$ cat src/rtl/transpose_pkg.sv
// Shared defaults and state encoding for the matrix transpose front end.
package transpose_pkg;

  localparam int LD_WIDTH  = 32;
  localparam int LD_ADDR_W = 8;
  localparam int LD_DEPTH  = 2 ** LD_ADDR_W;

  typedef enum logic [1:0] {
    LD_IDLE  = 2'd0,
    LD_LOAD  = 2'd1,
    LD_START = 2'd2,
    LD_DRAIN = 2'd3
  } ld_state_e;

endpackage

$ cat src/rtl/matrix_stream_loader.sv
// Streams one row-major matrix frame into the transpose input memory,
// then pulses the transpose start and holds off input while it drains.
module matrix_stream_loader
  import transpose_pkg::*;
#(
  parameter int WIDTH        = LD_WIDTH,
  parameter int ADDR_W       = LD_ADDR_W,
  parameter int DRAIN_CYCLES = 300
) (
  input  logic              clk,
  input  logic              rst,
  input  logic              in_valid,
  output logic              in_ready,
  input  logic [WIDTH-1:0]  in_data,
  input  logic              in_last,
  input  logic              err_clr,
  output logic              Ai_p0_wr_en,
  output logic [ADDR_W-1:0] Ai_p0_addr_data,
  output logic [WIDTH-1:0]  Ai_p0_wr_data,
  output logic              t,
  output logic              busy,
  output logic              frame_err,
  output logic [1:0]        dbg_state
);

  localparam int              DEPTH    = 2 ** ADDR_W;
  localparam logic [ADDR_W-1:0] LAST_IDX = ADDR_W'(DEPTH - 1);
  localparam int              CNT_W    = (DRAIN_CYCLES > 1) ? $clog2(DRAIN_CYCLES) : 1;
  localparam logic [CNT_W-1:0] CNT_LAST = CNT_W'(DRAIN_CYCLES - 1);

  ld_state_e         state_q, state_d;
  logic [ADDR_W-1:0] idx_q, idx_d;
  logic [CNT_W-1:0]  drain_q, drain_d;
  logic              rdy_en_q, rdy_en_d;
  logic              wr_en_q, wr_en_d;
  logic [ADDR_W-1:0] wr_addr_q, wr_addr_d;
  logic [WIDTH-1:0]  wr_data_q, wr_data_d;
  logic              t_q, t_d;
  logic              err_q, err_d;
  logic              err_set;
  logic              hs;

  // Handshake: a word transfers on a rising edge where in_valid and in_ready
  // are both high; in_ready never depends on in_valid. rdy_en_q keeps in_ready
  // low until the first edge after reset release.
  assign in_ready = rdy_en_q && ((state_q == LD_IDLE) || (state_q == LD_LOAD));
  assign hs       = in_valid && in_ready;

  always_comb begin
    state_d   = state_q;
    idx_d     = idx_q;
    drain_d   = drain_q;
    rdy_en_d  = 1'b1;
    wr_en_d   = 1'b0;
    wr_addr_d = wr_addr_q;
    wr_data_d = wr_data_q;
    t_d       = (state_q == LD_START);
    err_set   = 1'b0;

    case (state_q)
      LD_IDLE, LD_LOAD: begin
        if (hs) begin
          wr_en_d   = 1'b1;
          wr_addr_d = idx_q;
          wr_data_d = in_data;
          if (idx_q == LAST_IDX) begin
            // A full frame always starts the transpose, even without in_last.
            err_set = !in_last;
            state_d = LD_START;
            idx_d   = '0;
          end else if (in_last) begin
            err_set = 1'b1;
            state_d = LD_IDLE;
            idx_d   = '0;
          end else begin
            state_d = LD_LOAD;
            idx_d   = idx_q + ADDR_W'(1);
          end
        end
      end
      LD_START: begin
        state_d = LD_DRAIN;
        drain_d = '0;
      end
      LD_DRAIN: begin
        if (drain_q == CNT_LAST) begin
          state_d = LD_IDLE;
          drain_d = '0;
        end else begin
          drain_d = drain_q + CNT_W'(1);
        end
      end
      default: state_d = LD_IDLE;
    endcase

    err_d = err_set ? 1'b1 : (err_clr ? 1'b0 : err_q);
  end

  always_ff @(posedge clk or negedge rst) begin
    if (!rst) begin
      state_q   <= LD_IDLE;
      idx_q     <= '0;
      drain_q   <= '0;
      rdy_en_q  <= 1'b0;
      wr_en_q   <= 1'b0;
      wr_addr_q <= '0;
      wr_data_q <= '0;
      t_q       <= 1'b0;
      err_q     <= 1'b0;
    end else begin
      state_q   <= state_d;
      idx_q     <= idx_d;
      drain_q   <= drain_d;
      rdy_en_q  <= rdy_en_d;
      wr_en_q   <= wr_en_d;
      wr_addr_q <= wr_addr_d;
      wr_data_q <= wr_data_d;
      t_q       <= t_d;
      err_q     <= err_d;
    end
  end

  assign Ai_p0_wr_en     = wr_en_q;
  assign Ai_p0_addr_data = wr_addr_q;
  assign Ai_p0_wr_data   = wr_data_q;
  assign t               = t_q;
  assign busy            = (state_q != LD_IDLE);
  assign frame_err       = err_q;
  assign dbg_state       = state_q;

endmodule

$ cat config.mk
export PLATFORM = asap7
export DESIGN_NAME = matrix_stream_loader
export DESIGN_NICKNAME = d
export VERILOG_FILES = /design/src/rtl/transpose_pkg.sv /design/src/rtl/matrix_stream_loader.sv
export SDC_FILE = /design/constraint.sdc
export NUM_CORES = 1
export LEC_CHECK = 0
export BUFFER_PORTS_ARGS = -buffer_cell BUFx2_ASAP7_75t_R
export CORE_MARGIN = 3
export CORE_UTILIZATION = 45
export CORNER = WC
export CTS_BUF_LIST = BUFx4_ASAP7_75t_R
export CTS_CLUSTER_SIZE = 12
export DETAILED_ROUTE_END_ITERATION = 7
export GPL_ROUTABILITY_DRIVEN = 0
export GPL_TIMING_DRIVEN = 0
export PLACE_DENSITY = 0.7
export SETUP_SLACK_MARGIN = 15.0
export SLEW_MARGIN = 10
export SYNTH_ARGS = -nofsm -noshare
export SYNTH_HDL_FRONTEND = slang
export SYNTH_SLANG_ARGS = --single-unit
$ cat constraint.sdc
# times in ps, capacitances in fF
create_clock -name clk -period 1075 [get_ports clk]
set_input_delay 53.75 -clock clk [delete_from_list [all_inputs] [get_ports clk]]
set_output_delay 53.75 -clock clk [all_outputs]
set_load 0.5 [all_outputs]
==> results of run 1 <==
-- cell usage after synthesis --
library cell  instances  area [µm²]
AND4x1                1       0.102
OA21x2               11        1.12
OR2x2                 4       0.350
AO221x1               4       0.583
AND3x1                8       0.700
BUFx2                 4       0.292
OAI22x1               2       0.292
OR5x1                 3       0.350
AO21x1               42        3.67
DFFASRHQNx1          63        23.9
XOR2x2                1       0.160
INVx3                 2       0.146
BUFx6f                2       0.292
OR3x1                 6       0.525
INVx1                57        2.49
TIEHIx1               1      0.0437
OR3x2                 1       0.102
NOR2x1                6       0.525
XNOR2x2               3       0.481
OA211x2               1       0.117
NAND3x1               1       0.160
OAI21x1               5       0.583
AND2x2               36        3.15
AOI21x1               1       0.117
BUFx3                 8       0.700
NAND2x1              13        1.14
AO32x1                2       0.233
OR4x1                 4       0.408
AND5x1                1       0.117
-- cells by family after synthesis --
| logic type | Yosys count | synth area share |
|---|---|---|
| simple gates | 84 | 0.178 |
| buf+inv | 73 | 0.0916 |
| compound gates | 68 | 0.157 |
| flops | 63 | 0.558 |
| xor+xnor | 4 | 0.0150 |
| other cells | 1 | 0.00102 |
-- final cells by class --
| class | instances | area [µm²] | area share |
|---|---|---|---|
| tie | 64 | 2.80 | 0.0500 |
| multi-input combinational | 156 | 15.0 | 0.268 |
| timing repair buffer | 89 | 6.91 | 0.124 |
| inverter | 59 | 2.64 | 0.0472 |
| clock inverter | 7 | 0.496 | 0.00886 |
| buffer | 14 | 1.28 | 0.0229 |
| clock buffer | 9 | 0.919 | 0.0164 |
| tap | 70 | 2.04 | 0.0365 |
| sequential | 63 | 23.9 | 0.427 |
-- per-stage QoR --
step	total power, mW	utilization	cells	hold WS (ps)
2_1_floorplan	0.0474	-	356	25.5
3_3_place_gp	0.0529	0.584	509	68.5
3_5_place_dp	0.0535	0.591	511	69.2
4_1_cts	0.0870	0.609	531	3.21
5_1_grt	0.0895	0.609	531	0.445
6_report	0.0862	0.609	531	5.58
-- state kept, by name (all words and copies together), names as in the netlist --
signal           flops
Ai_p0_addr_data      8
Ai_p0_wr_data       32
Ai_p0_wr_en          1
dbg_state            2
drain_q              9
frame_err            1
idx_q                8
rdy_en_q             1
t                    1
-- power breakdown --
part / switching, mW / internal [mW] / leakage [nW] / total, mW
logic: 0.00530 / 0.00556 / 436 / 0.0113
registers: 0.00100 / 0.0401 / 141 / 0.0413
clock network: 0.0199 / 0.0137 / 21.9 / 0.0336
total: 0.0262 / 0.0594 / 599 / 0.0862
-- final timing paths --
check,slack [ps],to,depth (start not counted)
min in group asynchronous,6,Ai_p0_wr_data[9],3
worst max-delay path,658,idx_q[6],6
worst min register to register,84,frame_err,1
max in group asynchronous,999,Ai_p0_wr_data[26],3
worst min-delay path,6,idx_q[2],3
worst max register to register,658,idx_q[6],6
-- critical path, cell delays in order (launching register included) --
cell and delay, ps:
DFFASRHQNx1 130, OR4x1 75, OR4x1 61, BUFx3 40, OAI21x1 18, OA211x2 44, BUFx6f 24
-- layer usage --
| metal | routed length, µm | GRT usage | part of all wire | vias to the layer above |
|---|---|---|---|---|
| M2 | 387 | 0.109 | 0.39 | 1638 |
| M3 | 389 | 0.0794 | 0.39 | 200 |
| M4 | 122 | 0.0260 | 0.12 | 58 |
| M6 | 0 | 0 | 0 | 0 |
| M5 | 85 | 0.0269 | 0.086 | 0 |
| M7 | 0 | 0 | 0 | - |
| M1 | - | - | - | 1191 |
==> flow_summary.json, run 1 <==
{
  "status": "completed",
  "clk_path_buf_depth": 2,
  "hold_viol": 0,
  "hold_class": "in2reg",
  "syn_to_final_growth_pct": 30.6,
  "final_cell_mix": "BUFx2 (90), TIEHIx1 (64), DFFASRHQNx1 (63)",
  "die_w_um": 15.8,
  "p_leak_nw": 599,
  "max_slew_margin": 0.593,
  "period_minus_slack_ps": 417,
  "path_clk_slew_ps": 34,
  "grt_pass1_wl_um": 1550,
  "end_kind": "register",
  "pre_cts_ws_ps": 661,
  "cp.required_ps": 1137,
  "cts_buffers": 9,
  "cts_resized": 0,
  "fin_nets": 493,
  "drcViolationCount": 0,
  "num_rows": 35,
  "grt-ovfl-total": 0,
  "peakVddDrop_mv": 0.502,
  "ys_seq_area_frac": 0.558,
  "ys_warn_count": 1,
  "cts_tree": "done",
  "drive_above_1_share": 0.386,
  "io_buffers": 83,
  "fmax_ghz": 2.40,
  "cp.arrival_ps": 480,
  "final_common_cell": "BUFx2",
  "place_area_um2": 54.3,
  "routed_wl_um": 985,
  "cts-hold-fix-buffers": 4,
  "synth_cell_types": 29,
  "grt_pass1_vias": 2890,
  "tns_ps": 0,
  "cts_setup_buffers": 0,
  "tightest_slew_ps": 130,
  "worstHoldStart": "in_last",
  "viasPerCell": 5.81,
  "core_um2": 91.9,
  "cts.sinks": 63,
  "final_area_um2": 56.0,
  "startpoint_type": "register",
  "synthesis.area_um2": 42.8,
  "ant_nets": 0,
  "dieArea_um2": 248,
  "startpoint": "idx_q[0]",
  "final.setup.worst_slack_ps": 658,
  "path_class": "reg2reg",
  "setup_viol": 0,
  "clk_latency_ps": 89,
  "power_density_mw_per_mm2": 1540,
  "dr.pass1.iters": 3,
  "htreeDepth": 3,
  "vias": 3087,
  "maxSlewViolCount": 0,
  "rsz0062_at_grt": "false",
  "ys_ff_latch": 63,
  "first_iter_violations": 55,
  "finClkSkew_ps": 6.26,
  "grt_usage": 0.0485,
  "fillCellCount": 534,
  "netlist_instances": 293,
  "hpwl_um": 784,
  "route.detailed.wl_per_inst_um": 1.85,
  "grt_start_max_net_pins": 27,
  "cts-root-buf": "BUFx4",
  "io_pins": 84,
  "avgSynthCellArea_um2": 0.146,
  "period_share": 0.388,
  "r2r-start": "idx_q[0]",
  "start_util": 0.466,
  "die_height_um": 15.8,
  "path_max_fanout": 7,
  "diodes": 0,
  "maxCapViolations": 0
}
No activity file was read; power rests on OpenSTA's default activity.
==> run 2, diff against run 1 <==
- PLACE_DENSITY: 0.7 -> 0.73
- clock period: 1075 -> 375 ps (I/O delays scaled with it)
==> run 2 against run 1 <==
  * Critical path depth decreased by 1
  * Clock skew is 0.14 ps higher
  * Combinational power rose to 3.4 times the previous value
  * Design area is 7.4% higher
  * Critical endpoint is now idx_q[4]
  * Core utilization is 4.5 points higher
  * Via count grew 11%
  * Highest routed layer unchanged
==> flow_summary.json, run 2 (synthesis results as in run 1) <==
{
  "status": "completed",
  "syn_to_final_growth_pct": 40.3,
  "path_clk_slew_ps": 31,
  "rsz0062_at_grt": "true",
  "drcViolationCount": 0,
  "cts_buffers": 9,
  "path_class": "reg2reg",
  "worstHoldStart": "err_clr",
  "first_iter_violations": 69,
  "grt_pass1_vias": 3194,
  "io_buffers": 83,
  "internal-power_mw": 0.173,
  "min_to": "frame_err",
  "p_leak_nw": 676,
  "drt-m2-wl_um": 424,
  "pre_cts_ws_ps": -33.1,
  "clk_path_buf_depth": 2,
  "peakVddDrop_mv": 1.93,
  "tightest_slew_ps": 104,
  "hpwl_um": 804,
  "final_common_cell": "BUFx2",
  "final_area_um2": 60.1,
  "route.detailed.wl_per_inst_um": 1.86,
  "path_common_cell": "OR4x1",
  "path_max_fanout": 6,
  "power_frac_comb": 0.154,
  "routed_wl_um": 1080,
  "period_minus_slack_ps": 372,
  "dieArea_um2": 248,
  "swShare": 0.298,
  "fmax_ghz": 2.69,
  "wl_m3_um": 467,
  "maxCapViolations": 0,
  "m4_length_um": 127,
  "die_w_um": 15.8,
  "cp.required_ps": 433,
  "min_path_cells": 5,
  "startpoint_type": "register",
  "grt_start_max_net_pins": 24,
  "cp_top_family": "simple AND/OR/NAND/NOR gates",
  "whs_ps": 6.70,
  "power.total_mw": 0.247,
  "fin_nets": 547,
  "r2r_slack_ps": 3,
  "cts_tree": "done",
  "startpoint": "idx_q[0]",
  "p_seq_frac": 0.477,
  "cts-root-buf": "BUFx4",
  "cts.sinks": 63,
  "ff2ff_path_depth": 5,
  "power_frac_clock": 0.369,
  "largest_reg_flops": 32,
  "r2r_end": "idx_q[4]",
  "grt_pass1_wl_um": 1700,
  "power_density_mw_per_mm2": 4110,
  "grt_usage": 0.0531,
  "drive_above_1_share": 0.448,
  "ant_nets": 0,
  "max_stage_delay_ps": 101,
  "clk_latency_ps": 89,
  "die_height_um": 15.8,
  "end_kind": "register",
  "num_rows": 35,
  "cp.arrival_ps": 429,
  "max_slew_margin": 0.676,
  "dr.pass1.iters": 4,
  "hold_viol": 0,
  "start_util": 0.466,
  "cp_slowest_cell": "DFFASRHQNx1",
  "htreeDepth": 3,
  "vias": 3440,
  "finClkSkew_ps": 6.39,
  "setup_viol": 0,
  "r2r-start": "idx_q[0]",
  "core_um2": 91.9,
  "diodes": 0,
  "grt-ovfl-total": 0,
  "highest_layer": "M5",
  "critical_path_buf_inv_count": 1,
  "path_cells": "OR4x1 > OR4x1 > BUFx3 > XOR2x2 > AND2x2",
  "final.setup.worst_slack_ps": 3.20,
  "final_cell_mix": "BUFx2 (138), TIEHIx1 (64), DFFASRHQNx1 (63)",
  "place_area_um2": 54.4,
  "switchingPower_mw": 0.0735,
  "io_pins": 84,
  "hold_class": "in2reg",
  "maxSlewViolCount": 0,
  "viasPerCell": 5.90,
  "period_share": 0.991
}
[run 2: cell types whose count changed in the layout (fill, tap and decap cells not counted), moves of 2 or more]
| cell | delta |
|---|---|
| BUFx2 | +48 |
| BUFx6f | +4 |
| INVx3 | -4 |
| INVx4 | +3 |
| BUFx10 | +2 |
[run 2: routing by layer]
| layer | GRT usage | up-vias |
|---|---|---|
| M7 | 0 | - |
| M6 | 0 | 0 |
| M5 | 0.0216 | 0 |
| M4 | 0.0236 | 48 |
| M3 | 0.0946 | 235 |
| M2 | 0.121 | 1860 |
| M1 | - | 1297 |
[run 2: how the worst max path moves through the flow]
stage,cells after the start,slack [ps],to
2_1_floorplan,6,-15,idx_q[6]
3_3_place_gp,6,-32,idx_q[6]
3_5_place_dp,6,-33,idx_q[6]
4_1_cts,6,-0.2,idx_q[6]
5_1_grt,5,-4,idx_q[4]
6_report,5,3,idx_q[4]
[run 2: repair_timing]
action	CTS	global route
endpoints found under the setup margin	54	33
gates cloned	1	0
hold buffers	41	0
pin swaps	3	10
resized for setup	1	6
setup buffers	14	3
hold endpoints to repair	61	0
[run 2: power by group through the flow]
stage          registers (mW)  clock network (mW)  logic (mW)
6_report                0.118              0.0911      0.0380
4_1_cts                 0.118              0.0922      0.0386
5_1_grt                 0.118              0.0970      0.0408
3_3_place_gp            0.121                   0      0.0297
3_5_place_dp            0.121                   0      0.0317
2_1_floorplan           0.121                   0      0.0143
[run 2: worst register-to-register path, stage delays in order (launching register included)]
cell and delay, ps:
DFFASRHQNx1 101, OR4x1 68, OR4x1 54, BUFx3 38
XOR2x2 51, AND2x2 28
[run 2: stage by stage]
stage          utilization  TNS (ps)  instances
5_1_grt              0.654     -5.04        583
4_1_cts              0.652    -0.194        582
3_3_place_gp         0.585      -509        509
2_1_floorplan            -     -26.1        356
6_report             0.654         0        583
3_5_place_dp         0.593      -569        512
[run 2: final cells by class]
| cell class | count | area [µm²] |
|---|---|---|
| buffer | 12 | 1.31 |
| tie | 64 | 2.80 |
| clock buffer | 9 | 0.919 |
| tap | 70 | 2.04 |
| timing repair inverter | 1 | 0.0583 |
| fill | 468 | 31.8 |
| clock inverter | 5 | 0.350 |
| inverter | 59 | 2.65 |
| multi-input combinational | 156 | 15.0 |
| sequential | 63 | 23.9 |
| timing repair buffer | 144 | 11.1 |
==> run 3, diff against run 2 <==
- ABC_AREA: default -> 1
- PLACE_DENSITY: 0.73 -> 0.72
==> run 3 against run 2 <==
  * Design area is 4.6% higher
  * Via count is 0.99% lower
  * Combinational power is 120% higher
  * Critical path depth is 2 higher
  * Clock-buffer cell count is 2 higher
  * Clock power is 7.8% higher
  * Critical endpoint is now idx_q[0]
  * Sequential cell count stayed put
  * Critical path type unchanged
  * Die area is 3.5% higher
  * First-iteration DRC count is 45% lower
  * Maximum frequency is 0.57% higher
==> flow_summary.json, run 3 <==
{
  "status": "completed",
  "maxSlewViolCount": 0,
  "ant_nets": 0,
  "path_class": "reg2reg",
  "final_cell_mix": "BUFx2 (133), TIEHIx1 (64), DFFASRHQNx1 (63)",
  "clk_latency_ps": 88,
  "final_common_cell": "BUFx2",
  "peakVddDrop_mv": 2.11,
  "yosys_most_used_dff": "DFFASRHQNx1",
  "cts_tree": "done",
  "drcViolationCount": 0,
  "synth-xor-area-share": 0.0106,
  "path_clk_slew_ps": 31,
  "power_density_mw_per_mm2": 5070,
  "diodes": 0,
  "setup_viol": 0,
  "period_share": 0.986,
  "die_height_um": 16.0,
  "netlist_instances": 307,
  "fin_nets": 557,
  "tightest_slew_ps": 102,
  "cts_buffers": 9,
  "synth_common_cells": "DFFASRHQNx1 (63), INVx1 (59), AND3x1 (37), AO21x2 (31), NOR2x1 (24)",
  "place_area_um2": 56.7,
  "end_kind": "register",
  "grt_start_max_net_pins": 25,
  "maxCapViolations": 0,
  "fmax_ghz": 2.70,
  "cp.required_ps": 439,
  "period_minus_slack_ps": 370,
  "max_slew_margin": 0.680,
  "grt_usage": 0.0521,
  "io_buffers": 82,
  "synth.most_common_cell": "DFFASRHQNx1",
  "ff_latch_area_um2": 23.9,
  "hpwl_um": 840,
  "synth_fa_ha_area_frac": 0,
  "synth_top_area_frac": 0.527,
  "synth_comb_area_leader": "simple AND/OR/NAND/NOR gates",
  "core_um2": 97.1,
  "hold_class": "in2reg",
  "cts.sinks": 63,
  "syn_to_final_growth_pct": 38.8,
  "largest_reg_flops": 32,
  "async_reset_ff_frac": 1.00,
  "dieArea_um2": 257,
  "io_pins": 84,
  "synth_compound_area_frac": 0.152,
  "rsz0062_at_grt": "true",
  "routed_wl_um": 1120,
  "first_iter_violations": 38,
  "start_util": 0.466,
  "ys_ff_latch": 63,
  "yosys.area.top_type": "DFFASRHQNx1",
  "vias": 3406,
  "hold_viol": 0,
  "viasPerCell": 5.71,
  "finClkSkew_ps": 6.04,
  "route.detailed.wl_per_inst_um": 1.87,
  "final_area_um2": 62.9,
  "p_leak_nw": 664,
  "startpoint_type": "register",
  "cp.arrival_ps": 434,
  "num_rows": 36,
  "path_max_fanout": 6,
  "ys_warn_count": 1,
  "ys_seq_area_frac": 0.527,
  "pre_cts_ws_ps": -10.6,
  "synthesis.area_um2": 45.3,
  "final.setup.worst_slack_ps": 5.29,
  "multi_input_area_um2": 16.7,
  "die_w_um": 16.0,
  "grt-ovfl-total": 0,
  "synth_cell_types": 29,
  "dr.pass1.iters": 3,
  "synth_simple_gate_area_frac": 0.199,
  "grt_pass1_vias": 3313,
  "fillCellCount": 510,
  "cts-root-buf": "BUFx4",
  "htreeDepth": 3,
  "clk_path_buf_depth": 2,
  "netlist_top_cells_area": "DFFASRHQNx1 (53%), AND3x1 (7.1%), AO21x2 (7.0%)",
  "grt_pass1_wl_um": 1750,
  "drive_above_1_share": 0.432,
  "avgSynthCellArea_um2": 0.148
}
-- run 3: cell count changes after synthesis, moves of 5 or more --
| cell | previous run | this run |
|---|---|---|
| BUFx3 | 8 | 1 |
| AND2x2 | 36 | 4 |
| AOI21x1 | 1 | 7 |
| NOR2x1 | 6 | 24 |
| NAND2x1 | 13 | 18 |
| OA21x2 | 11 | 4 |
| AND3x1 | 8 | 37 |
| BUFx12f | 0 | 5 |
| AO21x2 | 0 | 31 |
| AO21x1 | 42 | 18 |
-- run 3: worst max-delay path: stages (launching register included) --
cell and delay [ps]:
DFFASRHQNx1 91, BUFx12 45, INVx13 12, NOR2x2 29
NAND2x2 40, BUFx4 61, NAND2x1 20, AND3x2 44
-- run 3: final cells by class --
cell class / count / share of cell area
clock inverters: 5 / 0.00510
inverters: 62 / 0.0466
clock buffers: 11 / 0.0179
multi-input cells: 167 / 0.265
repair buffers: 139 / 0.173
plain buffers: 14 / 0.0343
well taps: 72 / 0.0334
tie cells: 64 / 0.0445
flip-flops and latches: 63 / 0.380
-- run 3: where the power goes --
| part | leakage (nW) | switching, mW | internal (mW) | total [mW] |
|---|---|---|---|---|
| registers | 134 | 0.00760 | 0.131 | 0.138 |
| clock network | 22.4 | 0.0538 | 0.0444 | 0.0982 |
| logic | 507 | 0.0371 | 0.0446 | 0.0821 |
-- run 3: path summary, 6_finish.rpt --
check,start,to,slack (ps),cells past startpoint
max reg2reg,dbg_state[1],idx_q[0],5,7
min reg2reg,Ai_p0_addr_data[0],Ai_p0_addr_data[0],85,1
max,dbg_state[1],idx_q[0],5,7
min,in_data[18],Ai_p0_wr_data[18],3,4
min in group asynchronous,rst,Ai_p0_wr_data[1],21,5
max in group asynchronous,rst,Ai_p0_wr_data[29],294,5
-- run 3: cell families (layout without fill, tap and decap cells) --
| group | Yosys count | after routing |
|---|---|---|
| other | 1 | 64 |
| AOI/OAI and AO/OA | 67 | 67 |
| buffers and inverters | 76 | 231 |
| DFF | 63 | 63 |
| and+or+nand+nor | 97 | 97 |
| xor gates and xnor gates | 3 | 3 |
-- run 3: metal layers --
layer	wire length (µm)	up-vias	global-route usage
M1	-	1325	-
M7	0	-	0
M5	69	0	0.0218
M4	91	58	0.0203
M3	524	175	0.102
M2	434	1848	0.110
M6	0	0	0
-- run 3: repair_timing --
action	CTS	global route
pin swaps	3	5
setup endpoints to repair	46	50
setup buffers	9	3
gates cloned	1	0
gates resized for setup	7	11
hold buffers	41	1
hold endpoints to repair	100	1
-- run 3: per-stage QoR --
step | TNS (ps) | hold slack [ps] | std cells | util | power (mW)
5_1_grt | -104 | 0.756 | 597 | 0.647 | 0.331
3_3_place_gp | -194 | 62.6 | 524 | 0.578 | 0.213
3_5_place_dp | -309 | 32.7 | 526 | 0.584 | 0.215
4_1_cts | 0 | 0.0972 | 593 | 0.641 | 0.320
2_1_floorplan | 0 | -9.50 | 370 | - | 0.183
6_report | 0 | 2.86 | 597 | 0.647 | 0.319
